===== src/rtl/cam_pkg.sv =====
// Shared definitions for the camera capture path.
// Contents: default frame-buffer geometry, capture FSM state encoding,
// RGB332 field positions and primary colour constants.
package cam_pkg;

    localparam int DEF_SCREEN_WIDTH  = 176;
    localparam int DEF_SCREEN_HEIGHT = 144;

    typedef enum logic [2:0] {
        ST_IDLE   = 3'd0,
        ST_ARM    = 3'd1,
        ST_VBLANK = 3'd2,
        ST_ACTIVE = 3'd3,
        ST_DONE   = 3'd4
    } cap_state_t;

    // RGB332 pixel layout: RRRGGGBB
    localparam int R_MSB = 7;
    localparam int R_LSB = 5;
    localparam int G_MSB = 4;
    localparam int G_LSB = 2;
    localparam int B_MSB = 1;
    localparam int B_LSB = 0;

    localparam logic [7:0] RED   = 8'hE0;
    localparam logic [7:0] GREEN = 8'h1C;
    localparam logic [7:0] BLUE  = 8'h03;

endpackage


===== src/rtl/rgb565_to_rgb332_packer.sv =====
// Packs an RGB565 byte pair from the camera into one RGB332 pixel.
// Ports:
//   clk, reset   - capture clock, synchronous active-high reset
//   clear        - force phase back to byte 0 (line end / frame start)
//   byte_en      - cam_byte is a valid pixel byte this cycle
//   cam_byte     - camera byte
//   phase        - 0: next byte is the first of a pair, 1: second
//   pixel_done   - second byte of a pair is being accepted this cycle
//   pixel        - packed pixel, valid while pixel_done is high
module rgb565_to_rgb332_packer
    import cam_pkg::*;
(
    input  logic       clk,
    input  logic       reset,
    input  logic       clear,
    input  logic       byte_en,
    input  logic [7:0] cam_byte,
    output logic       phase,
    output logic       pixel_done,
    output logic [7:0] pixel
);

    // Top three red bits and top three green bits from the first byte.
    logic [5:0] hold;

    always_ff @(posedge clk) begin
        if (reset || clear) begin
            phase <= 1'b0;
            hold  <= '0;
        end else if (byte_en) begin
            if (!phase)
                hold <= {cam_byte[7:5], cam_byte[2:0]};
            phase <= ~phase;
        end
    end

    assign pixel_done = byte_en & phase;

    // Blue comes straight from the second byte so the pixel is ready in
    // the same cycle that byte is accepted.
    always_comb begin
        pixel              = '0;
        pixel[R_MSB:R_LSB] = hold[5:3];
        pixel[G_MSB:G_LSB] = hold[2:0];
        pixel[B_MSB:B_LSB] = cam_byte[4:3];
    end

endmodule


===== src/rtl/cam_capture_ctrl.sv =====
// Frame-capture controller: OV7670 bus to frame-buffer write port.
// Arms on request, aligns to a frame boundary, packs RGB565 pairs to
// RGB332 and issues clipped write addresses built from a running line base.
// Ports:
//   CLK, RESET            - capture clock, synchronous active-high reset
//   CAPTURE_REQ           - single-shot request (honoured in IDLE only)
//   CAPTURE_EN            - continuous capture while high
//   V_SYNC, HREF, CAM_DATA- camera bus
//   W_ADDR, W_DATA, W_EN  - frame-buffer write port
//   FRAME_DONE            - one-cycle pulse at end of a captured frame
//   FRAME_ERR             - 1 if the last captured frame was malformed
//   BUSY                  - high outside IDLE
//   LINE_COUNT            - lines completed in the current/last frame
module cam_capture_ctrl
    import cam_pkg::*;
#(
    parameter int SCREEN_WIDTH  = DEF_SCREEN_WIDTH,
    parameter int SCREEN_HEIGHT = DEF_SCREEN_HEIGHT,
    parameter int ADDR_W        = 15,
    parameter int CNT_W         = 8
) (
    input  logic              CLK,
    input  logic              RESET,
    input  logic              CAPTURE_REQ,
    input  logic              CAPTURE_EN,
    input  logic              V_SYNC,
    input  logic              HREF,
    input  logic [7:0]        CAM_DATA,
    output logic [ADDR_W-1:0] W_ADDR,
    output logic [7:0]        W_DATA,
    output logic              W_EN,
    output logic              FRAME_DONE,
    output logic              FRAME_ERR,
    output logic              BUSY,
    output logic [CNT_W-1:0]  LINE_COUNT
);

    localparam logic [CNT_W-1:0]  WIDTH_C   = CNT_W'(SCREEN_WIDTH);
    localparam logic [CNT_W-1:0]  HEIGHT_C  = CNT_W'(SCREEN_HEIGHT);
    localparam logic [CNT_W-1:0]  CNT_MAX   = '1;
    localparam logic [ADDR_W-1:0] LINE_STEP = ADDR_W'(SCREEN_WIDTH);

    cap_state_t        state;
    logic              href_q;
    logic              vs_q;
    logic [CNT_W-1:0]  x;
    logic [CNT_W-1:0]  y;
    logic [ADDR_W-1:0] line_base;
    logic              err_flag;

    logic              line_end;
    logic              vs_rise;
    logic              byte_en;
    logic              pack_clear;
    logic              phase;
    logic              pixel_done;
    logic [7:0]        pixel;
    logic [CNT_W-1:0]  x_inc;
    logic [CNT_W-1:0]  y_inc;
    logic [CNT_W-1:0]  y_after;
    logic              line_err;

    assign line_end = href_q & ~HREF;
    assign vs_rise  = V_SYNC & ~vs_q;

    // A byte arriving together with the V_SYNC rise belongs to a truncated
    // line and is never packed.
    assign byte_en    = (state == ST_ACTIVE) && HREF && !vs_rise;
    assign pack_clear = ((state == ST_VBLANK) && !V_SYNC) ||
                        ((state == ST_ACTIVE) && (line_end || vs_rise));

    assign x_inc    = (x == CNT_MAX) ? x : x + CNT_W'(1);
    assign y_inc    = (y == CNT_MAX) ? y : y + CNT_W'(1);
    assign y_after  = line_end ? y_inc : y;
    assign line_err = (x != WIDTH_C) || phase;

    rgb565_to_rgb332_packer u_packer (
        .clk        (CLK),
        .reset      (RESET),
        .clear      (pack_clear),
        .byte_en    (byte_en),
        .cam_byte   (CAM_DATA),
        .phase      (phase),
        .pixel_done (pixel_done),
        .pixel      (pixel)
    );

    always_ff @(posedge CLK) begin
        if (RESET) begin
            state      <= ST_IDLE;
            href_q     <= 1'b0;
            vs_q       <= 1'b0;
            x          <= '0;
            y          <= '0;
            line_base  <= '0;
            err_flag   <= 1'b0;
            W_ADDR     <= '0;
            W_DATA     <= '0;
            W_EN       <= 1'b0;
            FRAME_DONE <= 1'b0;
            FRAME_ERR  <= 1'b0;
            BUSY       <= 1'b0;
            LINE_COUNT <= '0;
        end else begin
            href_q     <= HREF;
            vs_q       <= V_SYNC;
            W_EN       <= 1'b0;
            FRAME_DONE <= 1'b0;

            case (state)
                ST_IDLE: begin
                    if (CAPTURE_REQ || CAPTURE_EN) begin
                        state <= ST_ARM;
                        BUSY  <= 1'b1;
                    end
                end

                // Wait for blanking so capture never starts mid-frame.
                ST_ARM: begin
                    if (V_SYNC)
                        state <= ST_VBLANK;
                end

                ST_VBLANK: begin
                    if (!V_SYNC) begin
                        x          <= '0;
                        y          <= '0;
                        line_base  <= '0;
                        LINE_COUNT <= '0;
                        err_flag   <= 1'b0;
                        state      <= ST_ACTIVE;
                    end
                end

                ST_ACTIVE: begin
                    if (line_end) begin
                        y          <= y_inc;
                        LINE_COUNT <= y_inc;
                        x          <= '0;
                        // Base stops at the first line past the screen, so
                        // W_ADDR can never leave the buffer.
                        if (y < HEIGHT_C)
                            line_base <= line_base + LINE_STEP;
                        if (line_err)
                            err_flag <= 1'b1;
                    end else if (pixel_done) begin
                        x <= x_inc;
                        if ((x < WIDTH_C) && (y < HEIGHT_C)) begin
                            W_EN   <= 1'b1;
                            W_ADDR <= line_base + ADDR_W'(x);
                            W_DATA <= pixel;
                        end
                    end

                    if (vs_rise) begin
                        state      <= ST_DONE;
                        FRAME_DONE <= 1'b1;
                        if (HREF)
                            err_flag <= 1'b1;
                        FRAME_ERR  <= err_flag || HREF || (line_end && line_err) ||
                                      (y_after != HEIGHT_C);
                    end
                end

                ST_DONE: begin
                    if (CAPTURE_EN) begin
                        state <= ST_VBLANK;
                    end else begin
                        state <= ST_IDLE;
                        BUSY  <= 1'b0;
                    end
                end

                default: state <= ST_IDLE;
            endcase
        end
    end

endmodule


===== config.mk =====
export PLATFORM = asap7
export DESIGN_NAME = cam_capture_ctrl
export DESIGN_NICKNAME = d
export VERILOG_FILES = /design/src/rtl/cam_pkg.sv /design/src/rtl/rgb565_to_rgb332_packer.sv /design/src/rtl/cam_capture_ctrl.sv
export SDC_FILE = /design/constraint.sdc
export NUM_CORES = 1
export LEC_CHECK = 0
export BUFFER_PORTS_ARGS = -buffer_cell BUFx2_ASAP7_75t_R
export CORE_MARGIN = 1
export CORE_UTILIZATION = 55
export CORNER = BC
export DETAILED_ROUTE_END_ITERATION = 7
export PLACE_DENSITY_LB_ADDON = 0.05
export SETUP_SLACK_MARGIN = 40.0
export SYNTH_ARGS = -nofsm -noshare
export SYNTH_HDL_FRONTEND = slang
export SYNTH_HIERARCHICAL = 1
export SYNTH_MINIMUM_KEEP_SIZE = 0
export SYNTH_SLANG_ARGS = --single-unit

===== constraint.sdc =====
# times in ps, capacitances in fF
create_clock -name CLK -period 450 [get_ports CLK]
set_input_delay 22.5 -clock CLK [delete_from_list [all_inputs] [get_ports CLK]]
set_output_delay 22.5 -clock CLK [all_outputs]
set_load 2 [all_outputs]

==> flow_summary.toml, run 1 <==
[power]
leakage_nw = 43.5
ir_drop_mv = 3.41
power_mw = 0.613
power_density_nw_per_um2 = 8960

[yosys]
ys_ff_latch = 75
synth_commonest_cells = "DFFHQNx1 (75), INVx1 (71), AO21x1 (40)"
synth_fp_nets = 532
synth_comb_area_leader = "compound AO/OA/AOI/OAI gates"
ys_types = 38
syn-cell-area_um2 = 63.8
syn_inst = 518
synth_xor_area_share_pct = 3.27
synth_warnings = 33
synthFlopType = "DFFHQNx1"
synth_fa_ha_area_share_pct = 0
syn_avg_cell_area_um2 = 0.123
yosysTopAreaCell = "DFFHQNx1"
postSynth.asyncResetShare_pct = 0
synth-simple-area-share_pct = 24.6
synth.area.top_cells = "DFFHQNx1 (34%), AO21x1 (5.5%), INVx1 (4.9%), AND3x1 (4.8%), OA21x2 (4.8%)"
synth-compound-area-share_pct = 26.8
synth_top_cell_area_share_pct = 34.3
ys_seq_area_share_pct = 34.3
yosysMostFrequentCell = "DFFHQNx1"

[clock_tree]
cts_made_buffers = 9
cts_resized = 0
cts_tree = "done"
clockBufferDepth = 2
cts_root_buf = "BUFx4"
htree_levels = 3
clk_latency_ps = 47
cts_sinks = 75
clk_pin_slew_ps = 19

[sta]
finClkSkew_ps = 2.91
fmax_mhz = 2830
finalSetupViolCount = 0
fin_crit_ps = 353
tightest_slew_ps = 124
hold_viol = 0
setup_ws_ps = 96.9
tns_ps = 0
grt_setup_unrepaired = "false"
maxSlewHeadroom_pct = 61.1
maxSlewViolCount = 0
fin_hold_ws_ps = 5.46
period_share_pct = 78.5

[final_layout]
syn_to_final_growth_pct = 7.34
layout-drive-gt1-share_pct = 32.0
final_area_um2 = 68.5
diodes = 0
nets = 556

[detailed_routing]
drc_errors = 0
routed_wl_um = 1160
vias = 4434
final_antenna_net_count = 0
drt_iter0_markers = 134
vias_per_cell = 7.09
avgRoutedWirePerCell_um = 1.86
dr.pass1.iters = 3

[floorplan]
placeableCoreArea_um2 = 113
ios = 49
fp.dieArea_um2 = 163
die-height_um = 12.8
start_util_pct = 56.6
rows = 39
die_w_um = 12.8

[grt]
grt_pass1_wl_um = 1920
grt_usage_pct = 8.91
grt_pass1_vias = 4203
grt_max_degree = 27
gr-total-overflow = 0

[hold_path]
min_path_type = "in -> reg"

[place]
routabilityCongestion = 0.541
post-place-ws_ps = 94.2
place.port_buffers = 48
dp_hpwl_um = 842
dpl_cell_area_um2 = 65.7

[outcome]
outcome = "completed"

[worst_setup_path]
start_kind = "register"
worstPathMaxFanout = 22
end_kind = "register"
required_ps = 497
crit_arrival_ps = 400
critical_path_class = "reg -> reg"

[run]
drv_cap = 0
stage by stage:
| step | instances | util [%] |
|---|---|---|
| after floorplan | 518 | - |
| after global placement | 599 | 58.3 |
| after detailed placement | 599 | 58.3 |
| after CTS | 624 | 60.7 |
| after global routing | 625 | 60.8 |
| final | 625 | 60.8 |
layout make-up:
class,instances,area (um2)
well taps,78,2.27
clock buffers,14,1.90
fillers,644,44.1
clock inverters,2,0.146
inverters,71,3.11
repair buffers,59,4.32
flip-flops and latches,75,21.9
multi-input cells,326,34.8
registers in the layout, summed over array words and instances, names as in the netlist, 3 cells and up:
signal,flops
LINE_COUNT,8
W_ADDR,15
W_DATA,8
line_base,11
state,3
u_packer/hold,6
x,8
y,8
repair_timing:
item / 4_1_cts / 5_1_grt
hold endpoints to repair: 9 / 1
setup buffers: 0 / 0
hold buffers: 9 / 1
cells by family (layout without fill, tap and decap cells):
group                  after synthesis  after routing
AND/OR/NAND/NOR                    164            164
AO/OA/AOI/OAI                      149            149
buffers and inverters              117            146
flip-flops                          75             75
XOR/XNOR                            13             13
path summary, 6_finish.rpt:
check | startpoint | end | slack (ps) | cells after the start
max | state[0] | W_ADDR[9] | 97 | 8
max reg2reg | state[0] | W_ADDR[9] | 97 | 8
min | CAM_DATA[3] | W_DATA[0] | 5 | 3
min reg2reg | LINE_COUNT[2] | LINE_COUNT[2] | 36 | 1
cell usage in the layout, fill, tap and decap left out, types with 14 or more instances in the layout:
cell,n
AND3x1,35
AO21x1,40
AOI21x1,26
BUFx2,59
DFFHQNx1,75
INVx1,71
NAND2x1,21
NOR2x1,29
OA211x2,24
OA21x2,30
OR3x1,14
OR4x1,14
power by group:
group | internal (mW) | total, mW | switching, mW
Combinational | 0.0520 | 0.130 | 0.0783
Sequential | 0.266 | 0.284 | 0.0180
Clock | 0.108 | 0.199 | 0.0915
Total | 0.426 | 0.613 | 0.188
worst max-delay path, cell delays in order, from the launching register on:
cell and delay, ps:
DFFHQNx1 68, INVx1 39, AND4x1 32, AND2x2 33, AND2x2 25, OA21x2 40
NAND2x1 53, AND3x1 27, OR4x1 25
metal layers:
layer	up-vias	routed length, um	GRT usage (%)	share of wire [%]
M2	2400	462	19.4	40
M4	33	78	2.28	6.7
M1	1833	-	-	-
M3	168	599	19.2	51
M6	0	0	0	0
M7	-	0	0	0
M5	0	24	2.31	2.1
(Power assumes the default switching activity.)
==> run 2: changes to the inputs <==
clock period = 330 ps   (was 450 ps; I/O delays follow)
==> run 2 against run 1 <==
  * Global-route usage about the same
  * Largest cell class unchanged
  * Clock skew rose by 0.72 ps
  * Hold slack worse by 1.2 ps
  * Non-clock buffer count is 9 higher
  * Sequential power increased by 33%
  * First-iteration DRC count is 15% higher
  * Final area rose by 0.64%
  * Largest power group unchanged
  * Via count rose by 2.7%
  * Die area stayed put
  * Clock power increased by 20%
  * Cell count increased by 1.3%
  * Core utilization increased by 0.39 points
==> flow_summary.toml, run 2 (synthesis gave the netlist of run 1 again) <==
[grt]
grt_pass1_wl_um = 1930
grt_max_degree = 32
gr-total-overflow = 0
grt_usage_pct = 8.90
grt_pass1_vias = 4125

[power]
power_density_nw_per_um2 = 11700
leakage_nw = 44.1
ir_drop_mv = 5.09

[worst_setup_path]
critical_path_class = "reg -> reg"
required_ps = 376
crit_arrival_ps = 321
worstPathMaxFanout = 22
end_kind = "register"
start_kind = "register"
reg2reg_setup_slack_ps = 55

[detailed_routing]
vias_per_cell = 7.19
drt_iter0_markers = 154
final_antenna_net_count = 0
drc_errors = 0
routed_wl_um = 1170
vias = 4553
dr.pass1.iters = 4
avgRoutedWirePerCell_um = 1.84

[final_layout]
fill_cells = 627
largest_reg_flops = 15
syn_to_final_growth_pct = 8.02
seq_area_um2 = 21.9
multi_input_area_um2 = 34.9
nets = 565
fin_cells = 633
layout-drive-gt1-share_pct = 33.2
largestRegisters = "W_ADDR (15), line_base (11)"
diodes = 0
final_cell_mix = "DFFHQNx1 (75), INVx1 (71), BUFx2 (64)"
final_common_cell = "DFFHQNx1"
largest_register = "W_ADDR"

[run]
drv_cap = 0

[clock_tree]
cts_made_buffers = 9
htree_levels = 3
clockBufferDepth = 2
cts_sinks = 75
cts_root_buf = "BUFx4"
clk_latency_ps = 48
cts_tree = "done"
clk_pin_slew_ps = 17

[floorplan]
ios = 49
rows = 39
die_w_um = 12.8
die-height_um = 12.8
fp.dieArea_um2 = 163
placeableCoreArea_um2 = 113
start_util_pct = 56.6

[place]
dp_hpwl_um = 843
place.port_buffers = 48
placedCellCount = 605
routabilityCongestion = 0.529

[sta]
fin_crit_ps = 275
tns_ps = 0
finClkSkew_ps = 3.63
fmax_mhz = 3630
maxSlewViolCount = 0
hold_viol = 0
grt_setup_unrepaired = "false"
finalSetupViolCount = 0
period_share_pct = 83.4
maxSlewHeadroom_pct = 74.3
tightest_slew_ps = 82.1

[outcome]
outcome = "completed"

[hold_path]
min_path_type = "in -> reg"
run 2: changes by cell type in the layout (fill, tap and decap cells not counted):
| cell | previous run | this run |
|---|---|---|
| BUFx2 | 59 | 64 |
| NAND2x2 | 0 | 1 |
| BUFx3 | 1 | 7 |
| NAND2x1 | 21 | 20 |
| BUFx4f | 2 | 0 |
| BUFx24 | 1 | 0 |
| INVx3 | 2 | 1 |
| BUFx12 | 1 | 2 |
run 2: final cells by class:
cell class / count / share of cell area, %
multi-input cells: 326 / 50.7
clock inverters: 1 / 0.106
flip-flops and latches: 75 / 31.7
repair buffers: 68 / 7.34
clock buffers: 14 / 2.33
inverters: 71 / 4.51
well taps: 78 / 3.30
run 2: path summary, 6_finish.rpt:
path | cells past startpoint | to | start
hold / removal | 3 | href_q | HREF
setup reg to reg | 8 | W_ADDR[9] | state[1]
hold reg to reg | 1 | LINE_COUNT[2] | LINE_COUNT[2]
setup / recovery | 8 | W_ADDR[9] | state[1]
run 2: power by group:
part / switching [mW] / internal, mW
Clock: 0.119 / 0.119
Sequential: 0.0145 / 0.363
Combinational: 0.117 / 0.0759
Total: 0.251 / 0.557
run 2: metal layers:
metal	GRT usage [%]	vias up	wire, um
M7	0	-	0
M6	0	0	0
M5	2.43	0	28
M4	2.26	32	85
M3	18.6	203	587
M2	20.0	2468	464
M1	-	1850	-
run 2: repair_timing:
item | CTS | global route
hold buffers | 13 | 0
setup buffers | 0 | 0
setup endpoints to repair | 2 | 0
hold endpoints to repair | 11 | 0
resized for setup | 1 | 0
run 2: metrics by stage:
step	instance area (um2)	total power, mW	worst slack, ps	utilization, %	hold slack (ps)
global placement	66.2	0.578	38.9	58.8	35.8
floorplan	63.8	0.565	53.3	-	31.2
detailed placement	66.2	0.579	33.0	58.8	35.9
finish	68.9	0.808	54.8	61.2	4.23
global route	68.9	0.831	48.4	61.2	2.42
CTS	68.9	0.811	58.5	61.2	3.19
run 2: worst max-delay path, cell delays in order, from the launching register on:
cell	delay (ps)
DFFHQNx1	49
INVx1	29
AND4x1	32
AND2x2	18
AND2x2	17
OA21x2	39
NAND2x2	33
AND3x1	23
OR4x1	25
==> run 3: changes to the inputs <==
ABC_AREA = 1   (was default)
clock period = 290 ps   (was 330 ps; I/O delays follow)
==> run 3 against run 2 <==
  * Total power increased by 5.9%
  * First-iteration DRC count decreased by 45%
  * Die area decreased by 1.2%
  * Synthesized cell count decreased by 1.4%
  * Critical path depth increased by 3
  * Core utilization increased by 1.5 points
  * Fmax increased by 18%
  * Sequential share of layout area decreased by 0.57 points
  * Flip-flop and latch count unchanged
  * Register-to-register slack improved by 3 ps
  * Worst setup slack improved by 2.9 ps
  * Critical endpoint is now W_ADDR[6]
  * Largest cell class unchanged
  * Highest routed layer unchanged
==> flow_summary.toml, run 3 <==
[grt]
grt_pass1_vias = 4004
gr-total-overflow = 0
grt_pass1_wl_um = 1780
grt_usage_pct = 8.29
grt_max_degree = 25

[worst_setup_path]
r2r-end = "W_ADDR[6]"
start_kind = "register"
r2r.worst_path.cells = 11
cp_top_family = "simple AND/OR/NAND/NOR gates"
end_kind = "register"
worstPathMaxFanout = 23
worst_path_largest_cell_delay_ps = 47
r2r_start = "state[1]"
crit_slowest_cell = "DFFHQNx1"
path_buf_inv = 2
required_ps = 325
crit_chain = "INVx3 -> NAND2x2 -> NOR2x2 -> NAND2x2 -> NOR2x1 -> AND2x4 -> NAND2x1 -> NOR2x1 -> BUFx3 -> AO21x1 -> AOI21x1"
crit_arrival_ps = 268
reg2reg_setup_slack_ps = 58
critical_path_class = "reg -> reg"

[clock_tree]
cts_sinks = 75
clk_latency_ps = 47
clockBufferDepth = 2
cts_tree = "done"
clk_pin_slew_ps = 17
htree_levels = 3
cts_root_buf = "BUFx4"
cts_made_buffers = 9

[yosys]
syn_avg_cell_area_um2 = 0.123
synth_warnings = 33
synth.area.top_cells = "DFFHQNx1 (35%), AOI21x1 (8.3%), OA21x2 (7.0%), INVx1 (6.3%), NOR2x1 (5.8%)"
yosysMostFrequentCell = "INVx1"
syn-cell-area_um2 = 62.9
ys_types = 36
synth_commonest_cells = "INVx1 (90), DFFHQNx1 (75), AOI21x1 (45)"
postSynth.asyncResetShare_pct = 0
yosysTopAreaCell = "DFFHQNx1"
synthFlopType = "DFFHQNx1"
synth_fp_nets = 525
synth_top_cell_area_share_pct = 34.8
syn_inst = 511
ys_ff_latch = 75
ys_seq_area_share_pct = 34.8

[floorplan]
die_w_um = 12.7
rows = 39
start_util_pct = 56.1
ios = 49
die-height_um = 12.7
fp.dieArea_um2 = 161
placeableCoreArea_um2 = 112

[final_layout]
fill_cells = 665
largest_reg_flops = 15
multi_input_area_um2 = 34.1
final_cell_mix = "INVx1 (90), DFFHQNx1 (74), BUFx2 (69)"
nets = 588
largest_register = "W_ADDR"
diodes = 0
final_common_cell = "INVx1"
largestRegisters = "W_ADDR (15), line_base (11)"
seq_area_um2 = 21.9
layout-drive-gt1-share_pct = 35.4
syn_to_final_growth_pct = 11.7

[sta]
setup_ws_ps = 57.6
fmax_mhz = 4300
maxSlewHeadroom_pct = 77.5
period_share_pct = 80.1
maxSlewViolCount = 0
tns_ps = 0
tightest_slew_ps = 71.9
finClkSkew_ps = 2.62
fin_crit_ps = 232
finalSetupViolCount = 0
hold_viol = 0
grt_setup_unrepaired = "false"

[place]
place.port_buffers = 48
routabilityCongestion = 0.558
dp_hpwl_um = 795
post-place-ws_ps = 43.9

[detailed_routing]
dr.pass1.iters = 3
drt_iter0_markers = 85
wl_m2_um = 446
drc_errors = 0
vias_per_cell = 6.36
wl_m4_um = 51
avgRoutedWirePerCell_um = 1.61
final_antenna_net_count = 0
routed_wl_um = 1060
vias = 4181
route.m3.wl_um = 522

[hold_path]
holdPathStages = 4
hp-start = "V_SYNC"
worstHoldEndpoint = "vs_q"
min_path_type = "in -> reg"

[run]
drv_cap = 0

[power]
power_mw = 0.856
leakage_nw = 46.1
power_density_nw_per_um2 = 12200
ir_drop_mv = 5.86

[outcome]
outcome = "completed"
==> run 3: cell count changes after synthesis, sizes merged, moves of 15 or more <==
cell   delta
INV      +30
AND3     -22
BUF      -22
NAND2    +22
OA211    -22
AOI21    +19
NOR2     +19
AO21     -15
==> run 3: kinds of logic (layout without fill, tap and decap cells) <==
family                     after synthesis  in the layout  share of synthesized area [%]
adders and majority gates                3              3                          0.626
DFF                                     75             75                           34.8
buffers and inverters                  125            193                           11.2
AOI/OAI and AO/OA                      140            140                           24.2
and+or+nand+nor                        150            150                           24.6
xor gates and xnor gates                18             18                           4.59
==> run 3: through the flow <==
step | hold slack (ps) | area [um2] | std cells | utilization [%]
CTS | 0.340 | 69.9 | 654 | 62.4
global placement | 31.7 | 67.0 | 619 | 59.8
finish | 0.996 | 70.2 | 657 | 62.7
detailed placement | 31.9 | 67.0 | 619 | 59.8
global route | 1.64 | 70.2 | 657 | 62.7
floorplan | 18.7 | 63.3 | 511 | -
==> run 3: final cells by class <==
cell class                 count  area share, %
inverter                     101           6.65
sequential                    75           31.2
timing repair buffer          76           8.08
clock inverter                 4          0.415
tap                           78           3.24
clock buffer                  12           1.85
multi-input combinational    311           48.6
==> run 3: how the worst max path moves through the flow <==
stage | start | end | slack [ps] | cells past startpoint
2_1_floorplan | state[1] | x[5] | 28 | 15
3_3_place_gp | state[1] | W_ADDR[6] | 47 | 11
3_5_place_dp | state[2] | x[5] | 44 | 11
4_1_cts | state[2] | W_ADDR[6] | 41 | 10
5_1_grt | state[1] | W_ADDR[6] | 47 | 11
6_report | state[1] | W_ADDR[6] | 58 | 11
==> run 3: where the power goes <==
group / leakage, nW / internal (mW) / switching [mW] / total (mW)
Combinational: 32.5 / 0.0689 / 0.111 / 0.180
Sequential: 12.4 / 0.409 / 0.0137 / 0.422
Clock: 1.20 / 0.113 / 0.140 / 0.253
Total: 46.1 / 0.591 / 0.265 / 0.856
==> run 3: tightest hold or removal path, delay by kind of cell <==
kind / cells / cell delay (ps)
AND/OR/NAND/NOR: 1 / 8
buffers and inverters: 3 / 37
==> run 3: metal layers <==
layer	vias to the layer above	share of wire, %	GRT usage [%]
M7	-	0	0
M2	2232	42	19.3
M6	0	0	0
M3	152	49	16.4
M4	45	4.8	1.67
M5	0	3.3	2.99
M1	1752	-	-
==> run 3: timing repair <==
item / 4_1_cts / 5_1_grt
endpoints found under the hold margin: 11 / 0
endpoints found under the setup margin: 0 / 22
hold buffers: 19 / 0
resized for setup: 0 / 0
setup buffers: 0 / 3
